$ cat config.mk
export PLATFORM = ihp-sg13g2
export DESIGN_NAME = legv8_fetch_stage
export DESIGN_NICKNAME = d
export VERILOG_FILES = /design/src/rtl/legv8_fetch_stage.sv
export SDC_FILE = /design/constraint.sdc
export NUM_CORES = 1
export LEC_CHECK = 0
export ABC_AREA = 1
export ABC_CLOCK_PERIOD_IN_PS = 3470
export BUFFER_PORTS_ARGS = -buffer_cell sg13g2_buf_2
export CAP_MARGIN = 10
export CORE_MARGIN = 20
export CORE_UTILIZATION = 54
export CTS_BUF_LIST = sg13g2_buf_8
export DETAILED_ROUTE_END_ITERATION = 16
export PLACE_DENSITY = 0.95
export SLEW_MARGIN = 30
export SYNTH_ARGS = -nofsm -noshare
export SYNTH_HDL_FRONTEND = slang
export SYNTH_SLANG_ARGS = --single-unit
$ cat constraint.sdc
create_clock -name clk -period 3.47 [get_ports clk]
set_clock_uncertainty 0.15 [all_clocks]
set_input_delay 0.347 -clock clk [delete_from_list [all_inputs] [get_ports clk]]
set_output_delay 0.347 -clock clk [all_outputs]
set_load 0.1 [all_outputs]
$ cat src/rtl/legv8_fetch_stage.sv
// LEGv8 instruction-fetch stage: holds the PC, issues single-cycle valid/ack
// reads to instruction memory and buffers one fetched word for the decoder.
// Ports:
//   clk, rst_n                 clock, asynchronous active-low reset
//   imem_req/addr/ack/rdata    instruction memory read handshake
//   instr_bus/pc/valid         buffered word for the decoder, its PC, valid flag
//   decode_ready               decoder consumes the buffered word this cycle
//   branch_taken/target        single-cycle redirect request and target
//   halt                       level, suspends new fetches
//   fault                      sticky misaligned-redirect flag
//   fetch_count                saturating count of completed memory transfers
module legv8_fetch_stage #(
  parameter int unsigned      PC_W     = 64,
  parameter logic [PC_W-1:0]  RESET_PC = '0,
  parameter int unsigned      CNT_W    = 32
) (
  input  logic             clk,
  input  logic             rst_n,
  output logic             imem_req,
  output logic [PC_W-1:0]  imem_addr,
  input  logic             imem_ack,
  input  logic [31:0]      imem_rdata,
  output logic [31:0]      instr_bus,
  output logic [PC_W-1:0]  instr_pc,
  output logic             instr_valid,
  input  logic             decode_ready,
  input  logic             branch_taken,
  input  logic [PC_W-1:0]  branch_target,
  input  logic             halt,
  output logic             fault,
  output logic [CNT_W-1:0] fetch_count
);

  localparam int unsigned INSTR_W = 32;

  localparam logic [1:0] ST_BOOT   = 2'd0;
  localparam logic [1:0] ST_RUN    = 2'd1;
  localparam logic [1:0] ST_HALTED = 2'd2;
  localparam logic [1:0] ST_FAULT  = 2'd3;

  logic [1:0]         state_q, state_d;
  logic [PC_W-1:0]    pc_q, pc_d;
  logic [INSTR_W-1:0] instr_bus_q, instr_bus_d;
  logic [PC_W-1:0]    instr_pc_q, instr_pc_d;
  logic               instr_valid_q, instr_valid_d;
  logic               fault_q, fault_d;
  logic [CNT_W-1:0]   fetch_count_q, fetch_count_d;

  logic slot_free_c;
  logic req_c;
  logic xfer_c;

  // Request is combinational so a zero-latency memory sustains one word/cycle.
  always_comb begin
    slot_free_c = !instr_valid_q || decode_ready;
    req_c       = (state_q == ST_RUN) && slot_free_c && !branch_taken && !halt;
    xfer_c      = req_c && imem_ack;
  end

  // Next-state logic for control state, PC, output buffer and counters.
  always_comb begin
    state_d       = state_q;
    pc_d          = pc_q;
    instr_bus_d   = instr_bus_q;
    instr_pc_d    = instr_pc_q;
    instr_valid_d = instr_valid_q;
    fault_d       = fault_q;
    fetch_count_d = fetch_count_q;

    case (state_q)
      ST_BOOT: begin
        state_d = ST_RUN;
      end

      ST_RUN, ST_HALTED: begin
        if (branch_taken) begin
          // Redirect squashes the buffered word and wins over everything else.
          instr_valid_d = 1'b0;
          pc_d          = branch_target;
          if (branch_target[1:0] != 2'b00) begin
            state_d = ST_FAULT;
            fault_d = 1'b1;
          end
        end else begin
          if (xfer_c) begin
            instr_bus_d   = imem_rdata;
            instr_pc_d    = pc_q;
            instr_valid_d = 1'b1;
            pc_d          = pc_q + PC_W'(4);
            if (fetch_count_q != '1) begin
              fetch_count_d = fetch_count_q + CNT_W'(1);
            end
          end else if (instr_valid_q && decode_ready) begin
            instr_valid_d = 1'b0;
          end

          if (state_q == ST_RUN && halt) begin
            state_d = ST_HALTED;
          end else if (state_q == ST_HALTED && !halt) begin
            state_d = ST_RUN;
          end
        end
      end

      ST_FAULT: begin
        instr_valid_d = 1'b0;
      end

      default: begin
        state_d = ST_BOOT;
      end
    endcase
  end

  // State registers.
  always_ff @(posedge clk or negedge rst_n) begin
    if (!rst_n) begin
      state_q       <= ST_BOOT;
      pc_q          <= RESET_PC;
      instr_bus_q   <= '0;
      instr_pc_q    <= '0;
      instr_valid_q <= 1'b0;
      fault_q       <= 1'b0;
      fetch_count_q <= '0;
    end else begin
      state_q       <= state_d;
      pc_q          <= pc_d;
      instr_bus_q   <= instr_bus_d;
      instr_pc_q    <= instr_pc_d;
      instr_valid_q <= instr_valid_d;
      fault_q       <= fault_d;
      fetch_count_q <= fetch_count_d;
    end
  end

  assign imem_req    = req_c;
  assign imem_addr   = pc_q;
  assign instr_bus   = instr_bus_q;
  assign instr_pc    = instr_pc_q;
  assign instr_valid = instr_valid_q;
  assign fault       = fault_q;
  assign fetch_count = fetch_count_q;

endmodule

$ cat ihp-sg13g2_excerpts/config.mk
# Excerpt of ihp-sg13g2/config.mk
# The design's config.mk overrides what is set with ?=.
export DONT_USE_CELLS += \
sg13g2_lgcp_1 \
sg13g2_sighold \
sg13g2_slgcp_1 \
sg13g2_dfrbp_2
export CORE_MARGIN ?= 17.5
export PLACE_DENSITY ?= 0.65
export MIN_ROUTING_LAYER    ?= Metal2
export MAX_ROUTING_LAYER    ?= Metal5
$ cat ihp-sg13g2_excerpts/tech.lef
# Excerpt of ihp-sg13g2/lef/sg13g2_tech.lef
LAYER Metal1
  TYPE ROUTING ;
  DIRECTION HORIZONTAL ;
  PITCH 0.42 ;
  WIDTH 0.16 ;
END Metal1
LAYER Metal2
  TYPE ROUTING ;
  DIRECTION VERTICAL ;
  PITCH 0.48 ;
  WIDTH 0.20 ;
END Metal2
LAYER Metal3
  TYPE ROUTING ;
  DIRECTION HORIZONTAL ;
  PITCH 0.42 ;
  WIDTH 0.20 ;
END Metal3
LAYER Metal4
  TYPE ROUTING ;
  DIRECTION VERTICAL ;
  PITCH 0.48 ;
  WIDTH 0.20 ;
END Metal4
LAYER Metal5
  TYPE ROUTING ;
  DIRECTION HORIZONTAL ;
  PITCH 0.42 ;
  WIDTH 0.20 ;
END Metal5
# Excerpt of ihp-sg13g2/lef/sg13g2_stdcell.lef
SITE CoreSite
  CLASS CORE ;
  SIZE 0.48 BY 3.78 ;
END CoreSite
$ cat ihp-sg13g2_excerpts/setRC.tcl
# Excerpt of ihp-sg13g2/setRC.tcl
# kohm/um and pF/um, for estimates until the routed wires are extracted.
set_layer_rc -layer Metal2 -resistance 2.53519E-03 -capacitance 1.69121E-04
set_layer_rc -layer Metal3 -resistance 1.54329E-03 -capacitance 1.82832E-04
set_layer_rc -layer Metal4 -resistance 6.31424E-04 -capacitance 1.66454E-04
set_layer_rc -layer Metal5 -resistance 6.84051E-04 -capacitance 8.57431E-05
set_wire_rc -signal -resistance 2.07259E-03 -capacitance 1.73072E-04
set_wire_rc -clock -resistance 2.48603E-03 -capacitance 1.44812E-04
$ cat ihp-sg13g2_excerpts/cells.lib
/* Excerpt of the cell library that the flow read, with its values unchanged. Cells: for some kinds
   of gate, the type with the most instances after synthesis (run 1). It also covers part of the
   worst setup path after synthesis (run 1). Delay tables are given for some arcs of that path.
   Everything else is left out. */
/* ihp-sg13g2/lib/sg13g2_stdcell_typ_1p20V_25C.lib */
library (sg13g2_stdcell_typ_1p20V_25C) {
  delay_model : table_lookup;
  capacitive_load_unit (1,pf);
  leakage_power_unit : "1pW";
  time_unit : "1ns";
  voltage_unit : "1V";
  input_threshold_pct_fall : 50;
  input_threshold_pct_rise : 50;
  nom_temperature : 25;
  nom_voltage : 1.2;
  output_threshold_pct_fall : 50;
  output_threshold_pct_rise : 50;
  slew_lower_threshold_pct_fall : 20;
  slew_lower_threshold_pct_rise : 20;
  slew_upper_threshold_pct_fall : 80;
  slew_upper_threshold_pct_rise : 80;
  operating_conditions (sg13g2_stdcell_typ_1p20V_25C) {
    process : 1;
    temperature : 25;
    voltage : 1.2;
  }
  lu_table_template (TIMING_DELAY_7x7ds1) {
    variable_1 : input_net_transition;
    variable_2 : total_output_net_capacitance;
  }
  cell (sg13g2_dfrbpq_1) {
    area : 48.9888;
    cell_leakage_power : 510.516;
    pin (Q) {
      direction : "output";
      function : "IQ";
    }
    pin (CLK) {
      direction : "input";
      capacitance : 0.00276968;
    }
    pin (D) {
      direction : "input";
      capacitance : 0.00141962;
    }
    pin (RESET_B) {
      direction : "input";
      capacitance : 0.00508666;
    }
    ff (IQ,IQN) {
      clear : "RESET_B'";
      clocked_on : "CLK";
      next_state : "D";
    }
  }
  cell (sg13g2_inv_1) {
    area : 5.4432;
    cell_leakage_power : 63.0032;
    pin (Y) {
      direction : "output";
      function : "!(A)";
      timing () {
        related_pin : "A";
        timing_sense : negative_unate;
        timing_type : combinational;
        cell_rise (TIMING_DELAY_7x7ds1) {
          index_1 ("0.0186, 0.0966, 0.174, 0.3294, 0.6408, 1.263, 2.5074");
          index_2 ("0.001, 0.0234, 0.039, 0.0648, 0.108, 0.18, 0.3");
          values ( \
            "0.0205647, 0.0848969, 0.128137, 0.199515, 0.318905, 0.518173, 0.849492", \
            "0.0398334, 0.127379, 0.172342, 0.243951, 0.363448, 0.563548, 0.894211", \
            "0.0494593, 0.16103, 0.211237, 0.285953, 0.405855, 0.604919, 0.93662", \
            "0.06145, 0.213087, 0.276414, 0.363301, 0.491278, 0.693125, 1.02497", \
            "0.0755205, 0.288689, 0.374069, 0.487653, 0.64212, 0.86334, 1.20383", \
            "0.0904964, 0.386189, 0.508826, 0.663145, 0.869187, 1.1435, 1.52963", \
            "0.103076, 0.507299, 0.680755, 0.904929, 1.19043, 1.56201, 2.05537" \
          );
        }
      }
    }
    pin (A) {
      direction : "input";
      capacitance : 0.00286745;
    }
  }
  cell (sg13g2_nand2_1) {
    area : 7.2576;
    cell_leakage_power : 81.2456;
    pin (Y) {
      direction : "output";
      function : "!(A*B)";
      timing () {
        related_pin : "A";
        timing_sense : negative_unate;
        timing_type : combinational;
        cell_fall (TIMING_DELAY_7x7ds1) {
          index_1 ("0.0186, 0.0966, 0.174, 0.3294, 0.6408, 1.263, 2.5074");
          index_2 ("0.001, 0.0234, 0.039, 0.0648, 0.108, 0.18, 0.3");
          values ( \
            "0.0301493, 0.124142, 0.187883, 0.29313, 0.469409, 0.762919, 1.25192", \
            "0.0529312, 0.165599, 0.230177, 0.335584, 0.511926, 0.805905, 1.2946", \
            "0.0657727, 0.201198, 0.27019, 0.377409, 0.55381, 0.84744, 1.33675", \
            "0.083334, 0.257155, 0.338092, 0.455491, 0.636576, 0.930417, 1.41947", \
            "0.108238, 0.339725, 0.442995, 0.58445, 0.789091, 1.09727, 1.58804", \
            "0.142924, 0.458353, 0.594399, 0.778627, 1.03151, 1.38982, 1.91688", \
            "0.191579, 0.617376, 0.80621, 1.05328, 1.38733, 1.84044, 2.47157" \
          );
        }
      }
    }
    pin (A) {
      direction : "input";
      capacitance : 0.00288593;
    }
    pin (B) {
      direction : "input";
      capacitance : 0.00297812;
    }
  }
  cell (sg13g2_nor2_1) {
    area : 7.2576;
    pin (Y) {
      direction : "output";
      function : "!(A+B)";
      timing () {
        related_pin : "B";
        timing_sense : negative_unate;
        timing_type : combinational;
        cell_fall (TIMING_DELAY_7x7ds1) {
          index_1 ("0.0186, 0.0966, 0.174, 0.3294, 0.6408, 1.263, 2.5074");
          index_2 ("0.001, 0.0234, 0.039, 0.0648, 0.108, 0.18, 0.3");
          values ( \
            "0.0219387, 0.0737406, 0.108211, 0.165142, 0.260506, 0.419373, 0.68405", \
            "0.0431965, 0.119781, 0.157191, 0.215366, 0.310773, 0.469518, 0.734276", \
            "0.0545436, 0.154157, 0.198188, 0.261703, 0.359724, 0.518755, 0.783124", \
            "0.0688692, 0.205559, 0.262306, 0.339533, 0.449556, 0.615191, 0.880689", \
            "0.0873237, 0.280785, 0.358076, 0.459941, 0.597672, 0.790102, 1.0737", \
            "0.10902, 0.384406, 0.495475, 0.63532, 0.822689, 1.06863, 1.40788", \
            "0.131103, 0.515321, 0.67762, 0.882984, 1.14255, 1.48329, 1.92656" \
          );
        }
      }
    }
    pin (A) {
      direction : "input";
      capacitance : 0.00304068;
    }
    pin (B) {
      direction : "input";
      capacitance : 0.00291906;
    }
  }
  cell (sg13g2_o21ai_1) {
    area : 9.072;
    cell_leakage_power : 126.64;
    pin (Y) {
      direction : "output";
      function : "!((A1+A2)*B1)";
    }
    pin (A1) {
      direction : "input";
      capacitance : 0.00337155;
    }
    pin (A2) {
      direction : "input";
      capacitance : 0.0033406;
    }
    pin (B1) {
      direction : "input";
      capacitance : 0.00320963;
    }
  }
}
; ---- Use of the excerpt's cells after synthesis (run 1)
[synth_cell_usage]
columns = cell, n, total_area_um2
row1 = dfrbpq_1, 196, 9601.8
row2 = o21ai_1, 168, 1524.1
row3 = nand2_1, 143, 1037.8
row4 = inv_1, 110, 598.8
row5 = nor2_1, 45, 326.6
row6 = other types (20), 321, 3717.3
row7 = total, 983, 16806.4

; ---- Worst setup path after synthesis (run 1), arc by arc
; No wires, ideal clock.
[synth_path_start]
kind = reg-to-reg
launch_clk_at_ns = 0.0000
[synth_arcs]
columns = cell, arc, edge_in_out, input_slew_ns, fanout, output_load_pF, cell_delay_ns
row1 = dfrbpq_1, CLK -> Q, rise -> fall, 0.0000, 3, 0.1050, 0.3807
row2 = nor2b_1, B_N -> Y, fall -> fall, 0.3222, 1, 0.0027, 0.1450
row3 = nor4_1, D -> Y, fall -> rise, 0.0322, 2, 0.1029, 1.2793
row4 = nand2_1, A -> Y, rise -> fall, 1.7194, 1, 0.0022, 0.1804
row5 = buf_1, A -> X, fall -> fall, 0.1907, 4, 0.0095, 0.1306
row6 = inv_1, A -> Y, fall -> rise, 0.0443, 4, 0.0116, 0.0611
row7 = nor2_1, B -> Y, rise -> fall, 0.0589, 1, 0.0022, 0.0365
row8 = buf_1, A -> X, fall -> fall, 0.0244, 8, 0.0210, 0.1045
row9 = inv_1, A -> Y, fall -> rise, 0.0729, 9, 0.0247, 0.1181
row10 = buf_1, A -> X, rise -> rise, 0.1121, 10, 0.0314, 0.1761
row11 = buf_1, A -> X, rise -> rise, 0.1365, 10, 0.0344, 0.1910
row12 = a21oi_1, A1 -> Y, rise -> fall, 0.1485, 1, 0.0014, 0.0832
[synth_capture]
t_arrival_ns = 2.8864
required_ns = 3.1905
path_slack_ns = 0.3041

==> impl_results.md, run 1 <==
- Status: complete, but fails checks
- Failing checks: fanout limit
- Critical path origin: imem_addr[3]$_DFFE_PN0P_
- Crit start category: register
- H-Tree Level Count: 5
- Tap Count: 0
- Crit Path Category: register to register
- PwrDens: 543 mW/mm2
- Min-Delay Path Depth: 3
- Avg Cell Area, Syn: 17.1 um2
- CP max FO: 6
- Crit path DAT: 3240 ps
- DRT Metal2 WL: 21700 um
- Area Growth Syn to Fin: 25.0%
- Psw: 5110 uW
- Most frequent cells in the layout: 298 x buf_2, 196 x dfrbpq_1, 168 x o21ai_1
- Worst-Margin Slew: 444 ps
- Total Wirelength: 42400 um
- Initial DRT Pass Iterations: 4
- Grt ovf: 0
- CTS tree: done
- VDD IR-drop max: 6460 uV
- Antenna diodes: 0
- Post-synth cell types: 25
- CP peak stage delay: 260 ps
- Static Leak: 0.715 uW
- P_int: 6290 uW
- Clock root buffer: buf_8
- Initial antenna violation count: 0
- I/O pins: 297
- Final setup fails: 0
- Sequential area share after synthesis: 57.1%
- Core region area: 0.0300 mm2
- Syn Nets: 1085
- RR Startpoint: imem_addr[3]$_DFFE_PN0P_
- Clock latency on the worst-skew pair: 300 ps
- Crit path cell chain: nand2_2, nor3_2, nand4_1, buf_1, nor3_2, nand4_1, buf_1, nor3_2, nand3_1, nor3_2, nand3_1, nor3_2, nand3_1, buf_4, nor3_2, nand3_1, nand2_1, nand3_1, nand2_1, nand2_2
- Fraction of layout cells with a size suffix above 1: 26.0%
- Max-slew violations: 0
- Commonest non-fill, non-tap cell in the layout: buf_2
- Global-route wire length before repair: 63400 um
- Num Clock Sinks: 196
- Sequential Power Share: 41.0%
- Die area: 0.0468 mm2
- Max Cap Viol: 0
- Reg2Reg Capture Point: imem_addr[60]$_DFFE_PN0P_
- Clock Path Buffers: 3
- Clk network pwr share: 14.5%
- Vias in the first global route: 8466
- Hpwl dp: 33800 um
- Final Hold Viols: 0
- Final clock period utilization by the worst path: 92.4%
- Row cnt: 45
- Routed wl Metal4: 2910 um
- Max Freq: 0.312 GHz
- DR iter-0 viols: 650
- Area of the mapped netlist: 0.0168 mm2
- Worst hold path type: primary input to register
- CP dominant cell by count: nor3_2
- Vias: 8594
- RSZ-0062 raised after global routing: false
- Post-Syn Instances: 983
- Post-cts sizing count: 0
- CTS clk-pin slew, worst paths: 30 ps
- Final hold slack: 78.3 ps
- Routed wl Metal3: 17800 um
- Antenna-violating nets left: 0
- Largest net degree at the start of global routing: 17
- Min-delay src: branch_target[2]
- CP Capture Type: register
- Post-DR vias/cell: 6.22
- DRC: 0
- Max-fanout violation count: 1
- CP required: 3500 ps
- Switch share: 44.8%
- Avg WL per Cell: 30.7 um
- Die Span Y: 216 um
- Yosys Warn Count: 1
- Worst slew margin: 82.3%
- Nets: 1481
- R2R Setup Slk: 260 ps
- CP max stage cell: nor3_2
- Part of the power in combinational logic: 44.4%
- Die Width: 216 um
- Min Tclk post-route: 3210 ps
- RD Place Congestion: 0.611
- All-layer global routing usage: 11.8%
- Total CTS buffers: 49
- Worst Hold Path EP: imem_addr[2]$_DFFE_PN0P_
- Main synth FF type: dfrbpq_1
- Port bufs: 296
- Final core occ: 70.1%
- Synthesized flop and latch total: 196
- Starting Density: 56.1%
- Fin Setup TNS: 0 ps
- R2R depth: 20
## timing repair
| action | CTS | global route |
|---|---|---|
| endpoints found under the setup margin | 0 | 8 |
| setup buffers | 0 | 4 |
| hold buffers | 0 | 0 |
## through the flow
| step | setup slack (ps) | cell area, um2 | power [uW] | cells |
|---|---|---|---|---|
| global placement | 423 | 19800 | 9610 | 1324 |
| CTS | 260 | 21000 | 11400 | 1377 |
| floorplan | 304 | 16800 | 8510 | 983 |
| global route | 0.331 | 21000 | 11800 | 1381 |
| detailed placement | 309 | 19800 | 9730 | 1324 |
| finish | 264 | 21000 | 11400 | 1381 |
## power by group through the flow
stage	Combinational (uW)	Sequential (uW)	Clock, uW
finish	5060	4680	1660
global route	5280	4750	1760
CTS	5070	4680	1660
detailed placement	5040	4690	0
global placement	4970	4640	0
floorplan	994	7520	0
## cell usage after synthesis (all sizes together) (4+ instances only)
| cell | n | area (um2) |
|---|---|---|
| a21o | 33 | 419 |
| a21oi | 39 | 354 |
| a22oi | 11 | 119 |
| and2 | 4 | 36.3 |
| buf | 51 | 396 |
| dfrbpq | 196 | 9600 |
| inv | 112 | 613 |
| mux2 | 36 | 653 |
| nand2 | 145 | 1060 |
| nand2b | 11 | 99.8 |
| nand3 | 24 | 218 |
| nand4 | 14 | 152 |
| nor2 | 45 | 327 |
| nor3 | 25 | 278 |
| nor4 | 8 | 87.1 |
| o21ai | 168 | 1520 |
| xnor2 | 53 | 769 |
## worst max path at each step
stage | to | slack [ps] | depth (start not counted)
global route | fetch_count[30]$_DFFE_PN0P_ | 0.3 | 22
global placement | imem_addr[60]$_DFFE_PN0P_ | 420 | 19
CTS | imem_addr[60]$_DFFE_PN0P_ | 260 | 19
floorplan | imem_addr[4]$_DFFE_PN0P_ | 300 | 11
detailed placement | imem_addr[60]$_DFFE_PN0P_ | 310 | 19
finish | imem_addr[60]$_DFFE_PN0P_ | 260 | 20
## metal layers
metal / track usage [%] / vias to the layer above / part of all wire [%]
Metal2: 30.2 / 3967 / 51
Metal3: 17.4 / 390 / 42
Metal4: 0.897 / 11 / 6.9
Metal1: - / 4226 / -
Metal5: 0 / - / 0.090
## cell families (layout without fill, tap and decap cells)
| family | Yosys count | count (layout) | synth area share (%) |
|---|---|---|---|
| buf+inv | 163 | 561 | 6.00 |
| flops | 196 | 196 | 57.1 |
| simple gates | 281 | 281 | 13.8 |
| compound gates | 251 | 251 | 14.4 |
| mux | 36 | 36 | 3.89 |
| xor+xnor | 56 | 56 | 4.84 |
## cell type report
cell class / count / area, um2
repair buffers: 396 / 3420
clock buffers: 49 / 1160
flip-flops and latches: 196 / 9600
fillers: 1326 / 8950
clock inverters: 4 / 21.8
multi-input cells: 624 / 6200
inverters: 112 / 613
## worst max-delay path, delay by kind of cell, from the launching register on
family / cells / cell delay (ps)
simple gates: 17 / 2350
flops: 1 / 200
buf+inv: 3 / 390
## registers in the layout (all words and copies together) (netlist names)
| signal | cells |
|---|---|
| instr_pc | 64 |
| fault | 1 |
| state_q | 2 |
| imem_addr | 64 |
| instr_bus | 32 |
| instr_valid | 1 |
| fetch_count | 32 |
Power figures use the tool's default switching activity.
==> run 2, diff against run 1 <==
--- a/config.mk
+++ b/config.mk
@@ -10,10 +10,10 @@
 export BUFFER_PORTS_ARGS = -buffer_cell sg13g2_buf_2
 export CAP_MARGIN = 10
 export CORE_MARGIN = 20
-export CORE_UTILIZATION = 54
+export CORE_UTILIZATION = 40
 export CTS_BUF_LIST = sg13g2_buf_8
 export DETAILED_ROUTE_END_ITERATION = 16
-export PLACE_DENSITY = 0.95
+export PLACE_DENSITY = 0.77
 export SLEW_MARGIN = 30
 export SYNTH_ARGS = -nofsm -noshare
 export SYNTH_HDL_FRONTEND = slang
==> run 2 against run 1 <==
The run still ends with fanout limit unresolved. Utilization decreased by 19 points. Critical path type unchanged. Combinational power about the same. Maximum frequency increased by 0.83%. Power about the same. Highest routed layer is now Metal4. First-iteration DRC count decreased by 36%. Final area increased by 0.30%. Critical path depth decreased by 2.
==> impl_results.md, run 2 (synthesis gave the netlist of run 1 again) <==
- Status: complete, but fails checks
- Failing checks: fanout limit
- Core region area: 0.0410 mm2
- R2R depth: 18
- Starting Density: 41.0%
- CP Capture Type: register
- Clock latency on the worst-skew pair: 310 ps
- CP required: 3500 ps
- Clock Path Buffers: 3
- Initial antenna violation count: 0
- P_int: 6300 uW
- All-layer global routing usage: 8.93%
- Crit Path Category: register to register
- Die Span Y: 245 um
- Psw: 5090 uW
- Final Hold Viols: 0
- Min-Delay Path Depth: 3
- Num Clock Sinks: 196
- Row cnt: 53
- CTS tree: done
- Largest net degree at the start of global routing: 17
- CTS clk-pin slew, worst paths: 30 ps
- Worst Hold Path EP: imem_addr[11]$_DFFE_PN0P_
- Fin Setup TNS: 0 ps
- Max Cap Viol: 0
- Antenna-violating nets left: 0
- Hpwl dp: 33200 um
- Reg2Reg Capture Point: imem_addr[60]$_DFFE_PN0P_
- Static Leak: 1.38 uW
- Antenna diodes: 0
- Cell area after layout: 0.0211 mm2
- RD Place Congestion: 0.576
- Max Freq: 0.315 GHz
- Global-route wire length before repair: 62100 um
- RSZ-0062 raised after global routing: false
- Clock root buffer: buf_8
- Nets: 1489
- Area Growth Syn to Fin: 25.4%
- Die Width: 245 um
- DR iter-0 viols: 417
- Port bufs: 296
- Tap Count: 0
- Min Tclk post-route: 3180 ps
- Initial DRT Pass Iterations: 4
- Worst-Margin Slew: 528 ps
- VDD IR-drop max: 8910 uV
- Switch share: 44.7%
- H-Tree Level Count: 5
- Worst hold path type: primary input to register
- Final clock period utilization by the worst path: 91.6%
- R2R Setup Slk: 290 ps
- Max-fanout violation count: 1
- Vias in the first global route: 8340
- Grt ovf: 0
- Sequential Power Share: 40.9%
- Hold-fix buffers, CTS: 0
- Crit path DAT: 3210 ps
- Die area: 0.0600 mm2
- DRC: 0
- Fraction of layout cells with a size suffix above 1: 26.1%
- Post-cts sizing count: 0
- Total CTS buffers: 49
- Clk network pwr share: 14.8%
- Post-DR vias/cell: 5.93
- Total Wirelength: 41300 um
- Final setup fails: 0
- I/O pins: 297
- Most frequent cells in the layout: 301 x buf_2, 196 x dfrbpq_1, 168 x o21ai_1
- Vias: 8232
- Setup bufs post-CTS: 0
- PwrDens: 541 mW/mm2
- CP max FO: 6
- Min-delay src: branch_target[11]
- RR Startpoint: imem_addr[3]$_DFFE_PN0P_
- Avg WL per Cell: 29.8 um
- Worst slew margin: 78.9%
- Crit start category: register
- DP Area: 0.0199 mm2
- Max-slew violations: 0
- Commonest non-fill, non-tap cell in the layout: buf_2
- Part of the power in combinational logic: 44.3%
==> run 2: cell types whose count changed in the layout (fill, tap and decap cells not counted), sizes merged <==
cell and delta:
buf +8
==> run 2: area by class of cell <==
class                   instances  area (um2)
clock inverters                 4        21.8
clock buffers                  49        1160
multi-input cells             624        6200
flip-flops and latches        196        9600
fillers                      2296       19900
repair buffers                404        3490
inverters                     112         613
==> run 2: worst max-delay path, stage by stage (launching register included) <==
cell,delay (ps)
dfrbpq_1,200
nand2_2,90
nor3_2,150
nand4_1,140
buf_2,130
nor3_2,170
nand4_1,230
nor3_2,210
nand3_1,120
buf_4,120
nor3_2,170
nand3_1,230
nor3_2,230
nand3_1,190
nor3_2,210
nand4_1,150
nand3_1,70
nand2_1,60
nand2_2,30
==> run 2: stage by stage <==
stage | total power (uW) | util (%) | worst slack, ps | hold slack, ps | instances
after CTS | 11400 | 51.4 | 144 | 45.5 | 1385
after detailed placement | 9730 | 48.5 | 160 | 131 | 1332
final | 11400 | 51.4 | 291 | 71.3 | 1389
after floorplan | 8510 | - | 304 | 218 | 983
after global routing | 11800 | 51.4 | 37.8 | 44.8 | 1389
after global placement | 9670 | 48.5 | 282 | 125 | 1332
==> run 2: metal layers <==
metal	up-vias	global-route usage (%)	wire, um
Metal5	-	0	0
Metal4	0	0.159	1080
Metal3	183	13.9	17900
Metal2	3804	22.6	22300
Metal1	4245	-	-
==> run 2: worst max-delay path by stage <==
stage	startpoint	endpoint	slack (ps)	depth (start not counted)
2_1_floorplan	instr_valid$_DFFE_PN0P_	imem_addr[4]$_DFFE_PN0P_	300	11
3_3_place_gp	imem_addr[3]$_DFFE_PN0P_	imem_addr[60]$_DFFE_PN0P_	280	17
3_5_place_dp	imem_addr[3]$_DFFE_PN0P_	imem_addr[60]$_DFFE_PN0P_	160	17
4_1_cts	imem_addr[3]$_DFFE_PN0P_	imem_addr[60]$_DFFE_PN0P_	140	17
5_1_grt	imem_addr[3]$_DFFE_PN0P_	imem_addr[60]$_DFFE_PN0P_	40	19
6_report	imem_addr[3]$_DFFE_PN0P_	imem_addr[60]$_DFFE_PN0P_	290	18
==> run 2: power groups by stage <==
stage	Combinational (uW)	Sequential (uW)	Clock, uW
6_report	5040	4660	1690
2_1_floorplan	994	7520	0
3_3_place_gp	5020	4660	0
5_1_grt	5280	4740	1810
4_1_cts	5060	4660	1720
3_5_place_dp	5050	4680	0
==> run 3, diff against run 2 <==
--- a/config.mk
+++ b/config.mk
@@ -9,11 +9,13 @@
 export ABC_CLOCK_PERIOD_IN_PS = 3470
 export BUFFER_PORTS_ARGS = -buffer_cell sg13g2_buf_2
 export CAP_MARGIN = 10
+export CORE_ASPECT_RATIO = 0.75
 export CORE_MARGIN = 20
 export CORE_UTILIZATION = 40
 export CTS_BUF_LIST = sg13g2_buf_8
 export DETAILED_ROUTE_END_ITERATION = 16
 export PLACE_DENSITY = 0.77
+export REMOVE_ABC_BUFFERS = 1
 export SLEW_MARGIN = 30
 export SYNTH_ARGS = -nofsm -noshare
 export SYNTH_HDL_FRONTEND = slang
==> run 3 against run 2 <==
The flow still finishes with violations (fanout limit). Sequential power about the same. Routed wire length up 2.4%. Final area down 0.16%. Maximum frequency up 0.32%. Critical path depth up 1. First-iteration DRC count down 18%. Clock-buffer cell count unchanged. Worst hold slack worse by 1.8 ps. Largest cell class unchanged. Largest power group unchanged.
==> impl_results.md, run 3 (synthesis gave the netlist of run 1 again) <==
- Status: complete, but fails checks
- Failing checks: fanout limit
- Final clock period utilization by the worst path: 91.3%
- Antenna diodes: 0
- PwrDens: 542 mW/mm2
- Area Growth Syn to Fin: 25.2%
- Row cnt: 46
- Max Freq: 0.316 GHz
- DRT Metal2 WL: 21100 um
- Min Tclk post-route: 3170 ps
- Avg WL per Cell: 30.6 um
- Commonest non-fill, non-tap cell in the layout: buf_2
- Nets: 1485
- CTS clk-pin slew, worst paths: 30 ps
- Min-delay src: branch_target[11]
- Crit start category: register
- RR Startpoint: imem_addr[3]$_DFFE_PN0P_
- Crit path cell chain: nand2_2, nor3_2, nand4_1, buf_2, nor3_2, nand4_1, buf_4, nor3_2, nand3_1, nor3_2, nand3_1, nor3_2, nand3_1, nor3_2, nand3_1, nand2_1, nand3_1, nand2_1, nand2_2
- Static Leak: 1.37 uW
- Max Cap Viol: 0
- Most frequent cells in the layout: 298 x buf_2, 196 x dfrbpq_1, 168 x o21ai_1
- Initial antenna violation count: 0
- Max-slew violations: 0
- Worst-Margin Slew: 396 ps
- VDD IR-drop max: 6550 uV
- Port bufs: 296
- Die Width: 277 um
- CP peak stage delay: 260 ps
- Tap Count: 0
- Largest net degree at the start of global routing: 17
- Vias: 8150
- CP required: 3510 ps
- Die Span Y: 218 um
- DR iter-0 viols: 343
- Final Hold Viols: 0
- Max-fanout violation count: 1
- Starting Density: 40.9%
- Routed wl Metal4: 681 um
- CP Capture Type: register
- CTS tree: done
- CP max stage cell: nor3_2
- DRC: 0
- Final setup fails: 0
- All-layer global routing usage: 9.05%
- Crit path DAT: 3200 ps
- Hold-fix buffers, CTS: 0
- CP dominant cell by count: nor3_2
- CP max FO: 6
- Min-Delay Path Depth: 3
- Post-DR vias/cell: 5.88
- Hpwl dp: 34400 um
- Num Clock Sinks: 196
- Initial DRT Pass Iterations: 5
- Crit Path Category: register to register
- Place WS: 161 ps
- Grt ovf: 0
- Fraction of layout cells with a size suffix above 1: 25.9%
- Clock latency on the worst-skew pair: 310 ps
- # fillers: 2397
- Global-route wire length before repair: 63100 um
- Critical path origin: imem_addr[3]$_DFFE_PN0P_
- Total CTS buffers: 49
- Post-route setup slack: 301 ps
- Antenna-violating nets left: 0
- Fin Setup TNS: 0 ps
- Vias in the first global route: 8677
- R2R depth: 19
- Clock Path Buffers: 3
- I/O pins: 297
- Routed wl Metal3: 20600 um
- Die area: 0.0602 mm2
- RD Place Congestion: 0.608
- Total Wirelength: 42300 um
- Core region area: 0.0411 mm2
- Clock root buffer: buf_8
- H-Tree Level Count: 5
- Worst hold path type: primary input to register
- Worst slew margin: 84.2%
## run 3: cell types whose count changed in the layout (fill, tap and decap cells not counted), sizes merged
cell  change
buf       -4
## run 3: where the power goes
group          internal, uW  switching, uW
clock network          1040            646
registers              4260            410
logic                   995           4050
total                  6290           5110
## run 3: worst max-delay path: cells and delay by family (launching register included)
| family | cells | cell delay [ps] |
|---|---|---|
| buffers and inverters | 2 | 240 |
| and+or+nand+nor | 17 | 2460 |
| DFF | 1 | 210 |
## run 3: final timing paths
path | end | slack, ps
worst max-delay path | imem_addr[60]$_DFFE_PN0P_ | 300
worst min-delay path | imem_addr[11]$_DFFE_PN0P_ | 70
worst max register to register | imem_addr[60]$_DFFE_PN0P_ | 300
worst min register to register | fetch_count[4]$_DFFE_PN0P_ | 130
max in group asynchronous | state_q[1]$_DFFE_PN0P_ | 2050
min in group asynchronous | fetch_count[2]$_DFFE_PN0P_ | 110
## run 3: cell type report
cell class | count | area (um2) | area share (%)
clock inverter | 4 | 21.8 | 0.103
multi-input combinational | 624 | 6200 | 29.4
inverter | 112 | 613 | 2.91
timing repair buffer | 400 | 3450 | 16.4
clock buffer | 49 | 1160 | 5.49
sequential | 196 | 9600 | 45.6
## run 3: through the flow
step	hold slack, ps	instances	util (%)	power [uW]	cell area, um2
2_1_floorplan	162	932	-	8540	16400
3_3_place_gp	127	1329	48.3	9680	19800
3_5_place_dp	130	1329	48.3	9740	19800
4_1_cts	40.0	1382	51.2	11400	21000
5_1_grt	33.8	1385	51.2	11800	21000
6_report	69.5	1385	51.2	11400	21000
## run 3: timing repair
action	in CTS	in global routing
resized for setup	0	0
setup buffers	0	3
endpoints found under the setup margin	0	10
## run 3: routing by layer
metal   up-vias  global-route usage [%]  share of wire (%)
Metal1     4218                       -                  -
Metal4        2                       0                1.6
Metal3      131                    16.0                 49
Metal2     3799                    20.6                 50
Metal5        -                       0              0.019
